File: config.mk
export PLATFORM = asap7
export DESIGN_NAME = regfile_writeback
export DESIGN_NICKNAME = d
export VERILOG_FILES = /design/src/rtl/wb_pkg.sv /design/src/rtl/wb_queue.sv /design/src/rtl/regfile_writeback.sv
export SDC_FILE = /design/constraint.sdc
export NUM_CORES = 1
export LEC_CHECK = 0
export BUFFER_PORTS_ARGS = -buffer_cell BUFx2_ASAP7_75t_R
export CELL_PAD_IN_SITES_DETAIL_PLACEMENT = 2
export CELL_PAD_IN_SITES_GLOBAL_PLACEMENT = 2
export CORE_MARGIN = 1.2
export CORE_UTILIZATION = 25
export CORNER = BC
export DETAILED_ROUTE_END_ITERATION = 10
export PLACE_DENSITY = 0.54
export SLEW_MARGIN = 20
export SYNTH_ARGS = -nofsm -noshare
export SYNTH_HDL_FRONTEND = slang
export SYNTH_SLANG_ARGS = --single-unit
File: constraint.sdc
# times in ps, capacitances in fF
create_clock -name clk -period 290 [get_ports clk]
set_input_delay 43.5 -clock clk [delete_from_list [all_inputs] [get_ports clk]]
set_output_delay 43.5 -clock clk [all_outputs]
set_load 2 [all_outputs]
File: src/rtl/wb_pkg.sv
// Shared types for the register-file writeback front end.
// Data width and register address width live here.
package wb_pkg;

    localparam int XLEN       = 32;
    localparam int REG_ADDR_W = 5;

    typedef struct packed {
        logic                  valid;
        logic [REG_ADDR_W-1:0] addr;
        logic [XLEN-1:0]       data;
    } wb_entry_t;

endpackage

File: src/rtl/wb_queue.sv
// In-order writeback buffer: two pushes (a older than b), one pop per cycle.
// Entries are exported so the top can build the scoreboard and bypass.
module wb_queue
    import wb_pkg::*;
#(
    parameter int DEPTH = 4
) (
    input  logic                       clk,
    input  logic                       rst_n,
    input  logic                       push_a,
    input  wb_entry_t                  entry_a,
    input  logic                       push_b,
    input  wb_entry_t                  entry_b,
    output wb_entry_t                  entries [DEPTH],
    output logic [$clog2(DEPTH)-1:0]   head,
    output logic [$clog2(DEPTH):0]     count
);

    localparam int PW = $clog2(DEPTH);
    localparam int CW = PW + 1;

    logic [PW-1:0] tail;
    logic [PW-1:0] slot_b;
    logic          pop;
    logic [1:0]    n_push;

    assign pop    = (count != '0);
    assign n_push = {1'b0, push_a} + {1'b0, push_b};
    assign slot_b = push_a ? tail + 1'b1 : tail;

    always_ff @(posedge clk or negedge rst_n) begin
        if (!rst_n) begin
            head  <= '0;
            tail  <= '0;
            count <= '0;
            for (int i = 0; i < DEPTH; i++) begin
                entries[i] <= '0;
            end
        end else begin
            if (pop) begin
                entries[head].valid <= 1'b0;
                head                <= head + 1'b1;
            end
            // Pushes never land on head while it pops: ready rules forbid a full push.
            if (push_a) begin
                entries[tail] <= entry_a;
            end
            if (push_b) begin
                entries[slot_b] <= entry_b;
            end
            tail  <= tail + PW'(n_push);
            count <= count + CW'(n_push) - CW'(pop);
        end
    end

endmodule

File: src/rtl/regfile_writeback.sv
// Register-file write-port front end: ALU/load handshake, x0 filter, scoreboard.
// Define WB_BYPASS_EN to add the byp_addr/byp_hit/byp_data forwarding port.
module regfile_writeback
    import wb_pkg::*;
#(
    parameter int DEPTH = 4
) (
    input  logic                   clk,
    input  logic                   rst_n,
    input  logic                   alu_valid,
    output logic                   alu_ready,
    input  logic [REG_ADDR_W-1:0]  alu_rd_addr,
    input  logic [XLEN-1:0]        alu_data,
    input  logic                   mem_valid,
    output logic                   mem_ready,
    input  logic [REG_ADDR_W-1:0]  mem_rd_addr,
    input  logic [XLEN-1:0]        mem_data,
    output logic                   rf_write,
    output logic [REG_ADDR_W-1:0]  rf_rd_addr,
    output logic [XLEN-1:0]        rf_rd,
    output logic [31:0]            pending,
    output logic [$clog2(DEPTH):0] count
`ifdef WB_BYPASS_EN
    ,
    input  logic [REG_ADDR_W-1:0]  byp_addr,
    output logic                   byp_hit,
    output logic [XLEN-1:0]        byp_data
`endif
);

    localparam int PW = $clog2(DEPTH);
    localparam int CW = PW + 1;

    wb_entry_t     entries [DEPTH];
    wb_entry_t     entry_a;
    wb_entry_t     entry_b;
    wb_entry_t     head_e;
    logic [PW-1:0] head;
    logic          push_a;
    logic          push_b;

    // Readiness looks only at registered occupancy; ALU keeps a slot for a load.
    assign mem_ready = (count < CW'(DEPTH));
    assign alu_ready = (count <= CW'(DEPTH - 2));

    assign push_a = mem_valid & mem_ready & (mem_rd_addr != '0);
    assign push_b = alu_valid & alu_ready & (alu_rd_addr != '0);

    assign entry_a = '{valid: 1'b1, addr: mem_rd_addr, data: mem_data};
    assign entry_b = '{valid: 1'b1, addr: alu_rd_addr, data: alu_data};

    wb_queue #(.DEPTH(DEPTH)) u_queue (
        .clk     (clk),
        .rst_n   (rst_n),
        .push_a  (push_a),
        .entry_a (entry_a),
        .push_b  (push_b),
        .entry_b (entry_b),
        .entries (entries),
        .head    (head),
        .count   (count)
    );

    assign head_e     = entries[head];
    assign rf_write   = (count != '0);
    assign rf_rd_addr = rf_write ? head_e.addr : '0;
    assign rf_rd      = rf_write ? head_e.data : '0;

    always_comb begin
        pending = '0;
        for (int i = 0; i < DEPTH; i++) begin
            if (entries[i].valid) begin
                pending[entries[i].addr] = 1'b1;
            end
        end
        pending[0] = 1'b0;
    end

`ifdef WB_BYPASS_EN
    // Walk oldest to youngest so the last match is the newest value.
    always_comb begin
        logic [PW-1:0] idx;
        idx      = '0;
        byp_hit  = 1'b0;
        byp_data = '0;
        if (byp_addr != '0) begin
            for (int i = 0; i < DEPTH; i++) begin
                idx = head + PW'(i);
                if (entries[idx].valid && entries[idx].addr == byp_addr) begin
                    byp_hit  = 1'b1;
                    byp_data = entries[idx].data;
                end
            end
        end
    end
`endif

`ifndef SYNTHESIS
    a_no_overflow: assert property (
        @(posedge clk) disable iff (!rst_n) count <= CW'(DEPTH)
    );
`endif

endmodule

==> metrics.cfg, run 1 <==
[worst_setup_path]
worst_ep_arrival_time_ps=233
timing_worst_setup_path_type=reg2out
critPathCaptureType=output pin
path_max_fanout=6
timing.reg2reg.setup_slack_ps=26
required_ps=247
cp_max_delay_cell=DFFASRHQNx1
critical_path.cell_chain=INVx1 > AND3x1 > AO22x1 > AO221x1 > BUFx2
r2r.worst_path.cells=7
worst_path_largest_cell_delay_ps=59
reg_to_reg_startpoint=u_queue.count[2]
critical_path.startpoint_type=register
crit_path_start=u_queue.entries[35]
crit_end=pending[12]
worstReg2RegEnd=u_queue.entries[64]
crit_cells=5
cp.buffers_inverters=2
crit_family=flip-flops

[route]
drt-wirelength-per-cell_um=3.19
drtAntennaViolNets=0
detailedRoute.firstPassIterationCount=4
drcViolationCount=0
finalWirelength_um=5240
routed_via_density=7.72
drtIter0Drc=337
route.vias.total=12700

[final_layout]
finish.cell_count_without_fillers=1644
finish.net_count=1530
insertedDiodeCount=0
fillers=3318
areaGrowthSynthToFinish_pct=21.7
layout-drive-gt1-share=0.417

[timing]
setup_viol_count_final=0
final_hold_viol_count=0
timing.hold.ws_ps=3.56
final.period_utilization=0.953
fin_tns_setup_ps=0
slew_of_the_pin_with_the_lowest_slew_margin_ps=142
finalClockSkew_ps=4.79
final-max-slew-violation-count=0
timing.final.crit_period_ps=276
rsz_0062_raised_after_global_routing=no
worst_slack_ps=13.6
max_clock_freq_mhz=3620
slew_headroom=0.556

[clock_tree]
cts.sink_count=159
clkSlewWorstSetupHoldPaths_ps=10
cts_max_level=4
clk_root_buffer_cell=BUFx8
tritoncts_buffer_count=17
clk-insertion-delay-late_ps=62
max-clock-path-buffers=2
cts_tree=done

[die]
start_util=0.254
die-height_um=27.0
ioPinCount=153
die_width_um=27.0
die_area_um2=730
coreArea_um2=597
placementRows=90

[place]
place_congestion=0.563
place_worst_setup_slack_ps=14.7
port_buffers=151
place_inst=1544
detailed_place_hpwl_um=3650

[yosys]
synth.largest_area_cell=DFFASRHQNx1
postSynthAreaPerCell_um2=0.137
synth_commonest_cells=DFFASRHQNx1 (159), NOR2x1 (113), OA21x2 (111), INVx1 (100), NAND2x1 (77)
async_reset_ff_frac=1.00
synth_most_common_cell=DFFASRHQNx1
synth.lib_cells_used.distinct=33
leading_register_cell_type_out_of_synthesis=DFFASRHQNx1
syn-cell-area_um2=151
yosys-top-cells-area=DFFASRHQNx1 (40%), OA21x2 (7.5%), NOR2x1 (6.5%)
synth_top_area_frac=0.398
postSynthRegisterBits=159
synthCells=1102
synth_sequential_area_ratio=0.398
ys_warns=1

[power]
clock_power_share=0.160
power.switching_uw=2560
power-per-cell-area_nw_per_um2=36400
internal_power_uw=4150
swShare=0.382
power_frac_seq=0.271
share_comb_of_total_power=0.569
leakagePower_uw=0.0975
irDropWorstVdd_v=0.00655

[global_routing]
global_route.overflow_total=0
grt_pass1_vias=11900
grt_start_max_net_pins=47
global_route_wire_length_before_repair_um=7550
globalRouteTotalUtil=0.0856

[min_path]
worstHoldPathType=in2reg
timing.hold.worst.start=alu_data[15]

[flow_run]
max_cap_violations=0

[run_status]
outcome=finished, final reports clean

-- power groups by stage --
| stage | combinational, µW | sequential, µW | clock [µW] |
|---|---|---|---|
| after floorplan | 3090 | 1760 | 0 |
| after global placement | 3760 | 1850 | 0 |
| after detailed placement | 3790 | 1850 | 0 |
| after CTS | 3830 | 1830 | 1090 |
| after global routing | 4020 | 1840 | 1120 |
| final | 3820 | 1810 | 1070 |
-- worst min-delay path by stage --
stage / to / slack (ps) / cells after the start
CTS: u_queue.entries[25] / 0.05 / 2
finish: u_queue.entries[53] / 4 / 2
detailed placement: u_queue.entries[123] / 48 / 1
floorplan: u_queue.count[0] / 27 / 0
global route: u_queue.entries[53] / 1 / 2
global placement: u_queue.entries[123] / 48 / 1
-- area by class of cell --
type / count / area (µm²) / share of cell area
Clock inverter: 6 / 0.496 / 0.00269
Timing Repair Buffer: 263 / 20.6 / 0.112
Clock buffer: 25 / 6.85 / 0.0372
Multi-Input combinational cell: 751 / 79.4 / 0.431
Tap cell: 180 / 5.25 / 0.0285
Tie cell: 160 / 7.00 / 0.0380
Sequential cell: 159 / 60.3 / 0.327
Inverter: 100 / 4.37 / 0.0237
-- sequential cells by signal, indices dropped and copies added (netlist names) --
register and cells:
u_queue.entries 152, u_queue.count 3, u_queue.head 2, u_queue.tail 2
-- cells in the final DEF, fill, tap and decap left out, types with 5 or more instances in the layout --
cell         netlist  layout
BUFx6f             7      12
INVx1            100     100
AND3x1            55      54
BUFx2             70     215
AO21x1            10      10
BUFx16f            0      16
AND2x2            75      75
AO222x2           37      37
BUFx3             10      37
AO22x1            31      31
AO221x1           67      67
DFFASRHQNx1      159     159
BUFx12             0       6
NAND2x1           77      77
TIEHIx1            1     159
OR3x1             74      74
OA211x2           76      76
NOR2x1           113     113
OA21x2           111     111
XNOR2x2            5       5
-- through the flow --
| stage | total power (µW) | utilization | area (µm²) |
|---|---|---|---|
| after floorplan | 4850 | - | 158 |
| after global placement | 5610 | 0.287 | 172 |
| after detailed placement | 5630 | 0.287 | 172 |
| after CTS | 6740 | 0.308 | 184 |
| after global routing | 6980 | 0.309 | 184 |
| final | 6710 | 0.309 | 184 |
-- cells by family (layout without fill, tap and decap cells) --
family | count (synthesis) | in the layout | share of synthesized area
flip-flops | 159 | 159 | 0.398
buffers and inverters | 190 | 394 | 0.0774
AO/OA/AOI/OAI | 339 | 339 | 0.280
AND/OR/NAND/NOR | 403 | 403 | 0.235
XOR/XNOR | 7 | 7 | 0.00751
adder cells (fa/ha/maj) | 2 | 2 | 0.00173
other | 2 | 160 | 0.000578
-- timing repair --
action | CTS | global route
setup buffers | 2 | 4
resized for setup | 2 | 0
endpoints found under the hold margin | 113 | 5
hold buffers | 60 | 3
endpoints found under the setup margin | 38 | 16
-- layer usage --
metal	global-route usage	routed length, µm
M5	0.0193	131
M6	0	0
M4	0.0254	321
M7	0	0
M2	0.199	2230
M3	0.174	2560
-- worst register-to-register path: stages (launching register included) --
cell and delay, ps:
DFFASRHQNx1 43, BUFx3 21, AND2x2 26, AND4x2 55, AO32x1 32, BUFx3 30
OR3x1 25, OA21x2 16
Power figures use the tool's default switching activity.
==> run 2, diff against run 1 <==
--- a/config.mk
+++ b/config.mk
@@ -5,6 +5,7 @@
 export SDC_FILE = /design/constraint.sdc
 export NUM_CORES = 1
 export LEC_CHECK = 0
+export ABC_AREA = 1
 export BUFFER_PORTS_ARGS = -buffer_cell BUFx2_ASAP7_75t_R
 export CELL_PAD_IN_SITES_DETAIL_PLACEMENT = 2
 export CELL_PAD_IN_SITES_GLOBAL_PLACEMENT = 2
==> run 2 against run 1 <==
  * Hold slack got worse by 0.64 ps
  * Non-clock buffer count rose by 72
  * Flip-flop and latch count did not move
  * Power rose by 13%
  * First-iteration DRC count down 29%
  * Setup slack worse by 6.7 ps
  * Die area grew 26%
  * Largest cell class unchanged
  * Highest routed layer unchanged
==> metrics.cfg, run 2 <==
[clock_tree]
clk-insertion-delay-late_ps=66  ; +3 ps
clk_root_buffer_cell=BUFx8
max-clock-path-buffers=2  ; unchanged
cts.sink_count=159  ; unchanged
tritoncts_buffer_count=17  ; unchanged
clkSlewWorstSetupHoldPaths_ps=11  ; about the same
cts_tree=done
cts_max_level=4  ; unchanged

[power]
clock_power_share=0.139  ; -0.021
swShare=0.479  ; +0.0968
share_comb_of_total_power=0.643  ; +0.074
irDropWorstVdd_v=0.0106  ; +62%
leakagePower_uw=0.137  ; +40%
p_total_uw=7560  ; +13%
power.switching_uw=3620  ; +41%
internal_power_uw=3940  ; -4.9%
power_frac_seq=0.218  ; -0.053
power-per-cell-area_nw_per_um2=32000  ; -12%

[place]
place_inst=2026  ; +31%
detailed_place_hpwl_um=4470  ; +23%
port_buffers=151  ; unchanged
place_congestion=0.554  ; -1.7%
dpl_cell_area_um2=219  ; +28%

[timing]
slew_headroom=0.475  ; -0.0815
timing.final.crit_period_ps=283  ; +6.66 ps
final_hold_viol_count=0  ; unchanged
slew_of_the_pin_with_the_lowest_slew_margin_ps=168  ; +26.1 ps
setup_viol_count_final=0  ; unchanged
timing.hold.ws_ps=2.92  ; -0.639 ps
final-max-slew-violation-count=0  ; unchanged
final.period_utilization=0.976  ; +0.0230
max_clock_freq_mhz=3530  ; -2.4%
finalClockSkew_ps=9.11  ; +4.32 ps

[route]
routed_via_density=7.09  ; -8.2%
detailedRoute.firstPassIterationCount=4  ; unchanged
m4_length_um=268  ; -17%
drcViolationCount=0  ; unchanged
routed-wl-m3_um=3240  ; +27%
drtAntennaViolNets=0  ; unchanged
drt-wirelength-per-cell_um=2.92  ; -8.3%
route.vias.total=15500  ; +22%
drtIter0Drc=239  ; -29%
wirelength_m2_um=2700  ; +21%
finalWirelength_um=6390  ; +22%

[final_layout]
number_of_flip_flops_under_the_largest_register_name=152  ; unchanged
areaGrowthSynthToFinish_pct=21.2
layout-drive-gt1-share=0.288  ; -0.129
final_core_utilization=0.308  ; -0.000361
insertedDiodeCount=0  ; unchanged
layout_common_cells=NAND2x1 (309), BUFx2 (262), INVx1 (192)
finish.net_count=1996  ; +30%
reg.largest.list=u_queue.entries x152, u_queue.count x3
finish.cell_count_without_fillers=2185  ; +33%
registers.top_by_ff_count=u_queue.entries
stdcell_area_um2=237  ; +28%
final_common_cell=NAND2x1

[yosys]
synthCells=1517  ; +38%
syn-cell-area_um2=195  ; +29%
yosys-top-cells-area=DFFASRHQNx1 (31%), NAND2x1 (14%), NAND3x1 (12%)
synth_commonest_cells=NAND2x1 (310), INVx1 (202), DFFASRHQNx1 (159), OAI21x1 (152), NAND3x1 (149)
postSynthAreaPerCell_um2=0.129  ; -6.4%
synth_top_area_frac=0.309  ; -0.0892
synth.largest_area_cell=DFFASRHQNx1
synth_most_common_cell=NAND2x1
postSynthRegisterBits=159  ; unchanged
async_reset_ff_frac=1.00  ; unchanged
synth.lib_cells_used.distinct=27  ; -18%
leading_register_cell_type_out_of_synthesis=DFFASRHQNx1
synth_sequential_area_ratio=0.309  ; -0.0892
ys_warns=1  ; unchanged

[worst_setup_path]
cp_max_delay_cell=DFFASRHQNx1
worst_ep_arrival_time_ps=240  ; +7 ps
crit_path_start=u_queue.head[0]
required_ps=247  ; about the same
crit_end=rf_rd[7]
critical_path.startpoint_type=register
path_max_fanout=14  ; +8
critPathCaptureType=output pin
crit_family=flip-flops
r2r.worst_path.cells=7  ; unchanged
cp.buffers_inverters=2  ; unchanged
reg_to_reg_startpoint=u_queue.tail[1]
timing.reg2reg.setup_slack_ps=15  ; -11 ps
worstReg2RegEnd=u_queue.entries[58]
worst_path_largest_cell_delay_ps=58  ; -2 ps
crit_cells=5  ; unchanged
timing_worst_setup_path_type=reg2out
critical_path.cell_chain=AND2x6 > BUFx6f > AO22x2 > OA21x2 > BUFx2

[die]
die-height_um=30.3  ; +12%
coreArea_um2=767  ; +29%
die_width_um=30.3  ; +12%
die_area_um2=921  ; +26%
placementRows=102  ; +13%
start_util=0.254  ; +0.000700
ioPinCount=153  ; unchanged

[global_routing]
globalRouteTotalUtil=0.0836  ; -0.00195
grt_start_max_net_pins=59  ; +26%
grt_pass1_vias=15000  ; +26%
global_route.overflow_total=0  ; unchanged
global_route_wire_length_before_repair_um=9360  ; +24%

[min_path]
hold-path-cell-count=3  ; +1
worstHoldPathType=in2reg

[flow_run]
max_cap_violations=0  ; unchanged

[run_status]
outcome=finished, final reports clean

[run 2: per-layer routing]
metal / vias to the layer above / global-route usage / share of wire
M5: 0 / 0.0204 / 0.028
M4: 123 / 0.0178 / 0.042
M7: - / 0 / 0
M3: 521 / 0.177 / 0.51
M2: 9180 / 0.189 / 0.42
M6: 0 / 0 / 0
M1: 5668 / - / -
[run 2: what timing repair did]
action / CTS / global route
resized for setup: 8 / 28
setup buffers: 2 / 15
endpoints found under the setup margin: 42 / 92
cloned: 0 / 1
hold buffers: 103 / 8
hold endpoints to repair: 99 / 12
pin swaps: 0 / 6
[run 2: cells by family (layout without fill, tap and decap cells)]
group                     after synthesis  count (layout)  share of synthesized area
and+or+nand+nor                       685             685                      0.368
AOI/OAI and AO/OA                     350             350                      0.222
buffers and inverters                 313             567                     0.0946
DFF                                   159             159                      0.309
xor gates and xnor gates                8               8                    0.00657
other                                   2             160                   0.000448
[run 2: worst min path at each step]
stage                              startpoint                   end  slack, ps
after floorplan                         rst_n      u_queue.count[0]         27
after global placement    u_queue.entries[87]   u_queue.entries[87]         44
after detailed placement  u_queue.entries[97]   u_queue.entries[97]         45
after CTS                         mem_data[0]   u_queue.entries[76]        0.3
after global routing                    rst_n   u_queue.entries[94]          1
final                          mem_rd_addr[2]  u_queue.entries[110]          3
[run 2: power by group through the flow]
stage / Clock, µW / Sequential, µW / Combinational, µW
2_1_floorplan: 0 / 1640 / 3740
3_3_place_gp: 0 / 1670 / 4710
3_5_place_dp: 0 / 1680 / 4740
4_1_cts: 1070 / 1660 / 4840
5_1_grt: 1100 / 1670 / 5140
6_report: 1050 / 1650 / 4860
[run 2: cell type report]
cell class              count  area, µm²
clock buffers              23       6.49
clock inverters             7      0.598
fillers                  4273        531
inverters                 202       9.00
multi-input cells        1043        117
flip-flops and latches    159       60.3
well taps                 256       7.46
tie cells                 160       7.00
repair buffers            335       28.8
[run 2: per-stage QoR]
stage | setup slack (ps) | setup TNS (ps)
after floorplan | 42.4 | 0
after global placement | 27.7 | 0
after detailed placement | 25.3 | 0
after CTS | 0.432 | 0
after global routing | -3.74 | -15.0
final | 6.96 | 0
[run 2: worst reg2reg max path: cells and delay by family, from the launching register on]
family                 cells  stage delay [ps]
buffers and inverters      2               63
AND/OR/NAND/NOR            5              128
flip-flops                 1               69
==> run 3, diff against run 2 <==
--- a/config.mk
+++ b/config.mk
@@ -10,10 +10,10 @@
 export CELL_PAD_IN_SITES_DETAIL_PLACEMENT = 2
 export CELL_PAD_IN_SITES_GLOBAL_PLACEMENT = 2
 export CORE_MARGIN = 1.2
-export CORE_UTILIZATION = 25
+export CORE_UTILIZATION = 40
 export CORNER = BC
 export DETAILED_ROUTE_END_ITERATION = 10
-export PLACE_DENSITY = 0.54
+export PLACE_DENSITY = 0.8
 export SLEW_MARGIN = 20
 export SYNTH_ARGS = -nofsm -noshare
 export SYNTH_HDL_FRONTEND = slang
==> run 3 against run 2 <==
  * First-iteration DRC count up 1.7%
  * Routed wire length down 8.6%
  * Combinational power is 4.3% lower
  * Hold slack got worse by 2.0 ps
==> metrics.cfg, run 3 (synthesis results as in run 2) <==
[route]
route.vias.total=15600  ; +0.72%
routed_via_density=7.61  ; +7.3%
drtAntennaViolNets=0  ; unchanged
drtIter0Drc=243  ; +1.7%
finalWirelength_um=5840  ; -8.6%
drt-wirelength-per-cell_um=2.85  ; -2.6%
detailedRoute.firstPassIterationCount=4  ; unchanged
drcViolationCount=0  ; unchanged

[clock_tree]
clk_root_buffer_cell=BUFx8
clkSlewWorstSetupHoldPaths_ps=10  ; about the same
tritoncts_buffer_count=17  ; unchanged
cts_max_level=4  ; unchanged
clk-insertion-delay-late_ps=63  ; -2 ps
cts_tree=done
cts.sink_count=159  ; unchanged
max-clock-path-buffers=2  ; unchanged

[timing]
final_hold_viol_count=0  ; unchanged
rsz_0062_raised_after_global_routing=no
timing.final.crit_period_ps=282  ; -0.563 ps
final-max-slew-violation-count=0  ; unchanged
fin_tns_setup_ps=0  ; unchanged
slew_of_the_pin_with_the_lowest_slew_margin_ps=151  ; -16.7 ps
finalClockSkew_ps=7.81  ; -1.30 ps
timing.hold.ws_ps=0.914  ; -2.00 ps
setup_viol_count_final=0  ; unchanged
max_clock_freq_mhz=3540  ; +0.20%
final.period_utilization=0.974  ; -0.00194
slew_headroom=0.527  ; +0.0523

[place]
place_congestion=0.561  ; +1.3%
detailed_place_hpwl_um=3970  ; -11%
port_buffers=151  ; unchanged

[final_layout]
finish.net_count=1954  ; -2.1%
number_of_flip_flops_under_the_largest_register_name=152  ; unchanged
areaGrowthSynthToFinish_pct=17.0
insertedDiodeCount=0  ; unchanged
reg.largest.list=u_queue.entries x152, u_queue.count x3
layout_common_cells=NAND2x1 (309), BUFx2 (237), INVx1 (199)
layout-drive-gt1-share=0.265  ; -0.0230
final_common_cell=NAND2x1
registers.top_by_ff_count=u_queue.entries
final_core_utilization=0.474  ; +0.166

[die]
die-height_um=24.5  ; -19%
start_util=0.405  ; +0.151
coreArea_um2=482  ; -37%
die_width_um=24.5  ; -19%
die_area_um2=600  ; -35%
placementRows=81  ; -21%
ioPinCount=153  ; unchanged

[power]
power-per-cell-area_nw_per_um2=32200  ; +0.82%
irDropWorstVdd_v=0.0134  ; +26%
p_total_uw=7370  ; -2.6%
leakagePower_uw=0.131  ; -4.2%

[worst_setup_path]
timing.reg2reg.setup_slack_ps=17  ; +2 ps
required_ps=247  ; about the same
reg_to_reg_startpoint=u_queue.tail[1]
worst_ep_arrival_time_ps=239  ; about the same
critPathCaptureType=output pin
worstReg2RegEnd=u_queue.entries[71]
critical_path.startpoint_type=register
path_max_fanout=7  ; -7
timing_worst_setup_path_type=reg2out
r2r.worst_path.cells=7  ; unchanged

[global_routing]
globalRouteTotalUtil=0.118  ; +0.0348
global_route.overflow_total=0  ; unchanged
global_route_wire_length_before_repair_um=8740  ; -6.6%
grt_start_max_net_pins=56  ; -5.1%
grt_pass1_vias=15100  ; +0.64%

[min_path]
worstHoldPathType=in2async

[flow_run]
max_cap_violations=0  ; unchanged

[run_status]
outcome=finished, final reports clean

[run 3: worst max-delay path by stage]
stage,from,to,slack (ps)
after floorplan,u_queue.count[2],u_queue.entries[73],42
after global placement,mem_rd_addr[4],u_queue.entries[131],30
after detailed placement,mem_rd_addr[4],u_queue.entries[55],27
after CTS,u_queue.head[0],rf_rd[3],3
after global routing,u_queue.entries[149],pending[30],2
final,u_queue.entries[149],pending[30],8
[run 3: layer usage]
layer / global-route usage / vias up / wire, µm
M1: - / 5586 / -
M2: 0.267 / 9169 / 2240
M3: 0.261 / 733 / 3070
M4: 0.0205 / 116 / 401
M5: 0.0233 / 0 / 131
M6: 0 / 0 / 0
M7: 0 / - / 0
[run 3: worst max-delay path, cell delays in order, from the launching register on]
cell and delay, ps:
DFFASRHQNx1 59, INVx1 29, AND3x1 26, AND2x2 20, OR4x1 26, BUFx2 16
[run 3: per-stage QoR]
step | worst slack, ps | std cells | instance area (µm²)
3_3_place_gp | 29.5 | 1932 | 215
4_1_cts | 3.39 | 2048 | 228
5_1_grt | 1.56 | 2051 | 228
2_1_floorplan | 42.4 | 1675 | 202
6_report | 7.52 | 2051 | 228
3_5_place_dp | 27.1 | 1932 | 215
[run 3: power by group]
part	internal, µW	switching [µW]	total [µW]
registers	1450	223	1670
clock network	653	386	1040
logic	1690	2970	4650
total	3790	3580	7370
[run 3: repair_timing]
| item | 4_1_cts | 5_1_grt |
|---|---|---|
| hold endpoints to repair | 66 | 4 |
| hold buffers | 83 | 3 |
| endpoints found under the setup margin | 37 | 4 |
| setup buffers | 1 | 0 |
| resized for setup | 4 | 2 |
[run 3: cell type report]
class                      instances  area, µm²
tap                              162       4.72
sequential                       159       60.3
clock buffer                      24       6.55
inverter                         202       8.89
fill                            3236        253
timing repair buffer             293       23.7
clock inverter                     8      0.612
multi-input combinational       1043        117
tie                              160       7.00
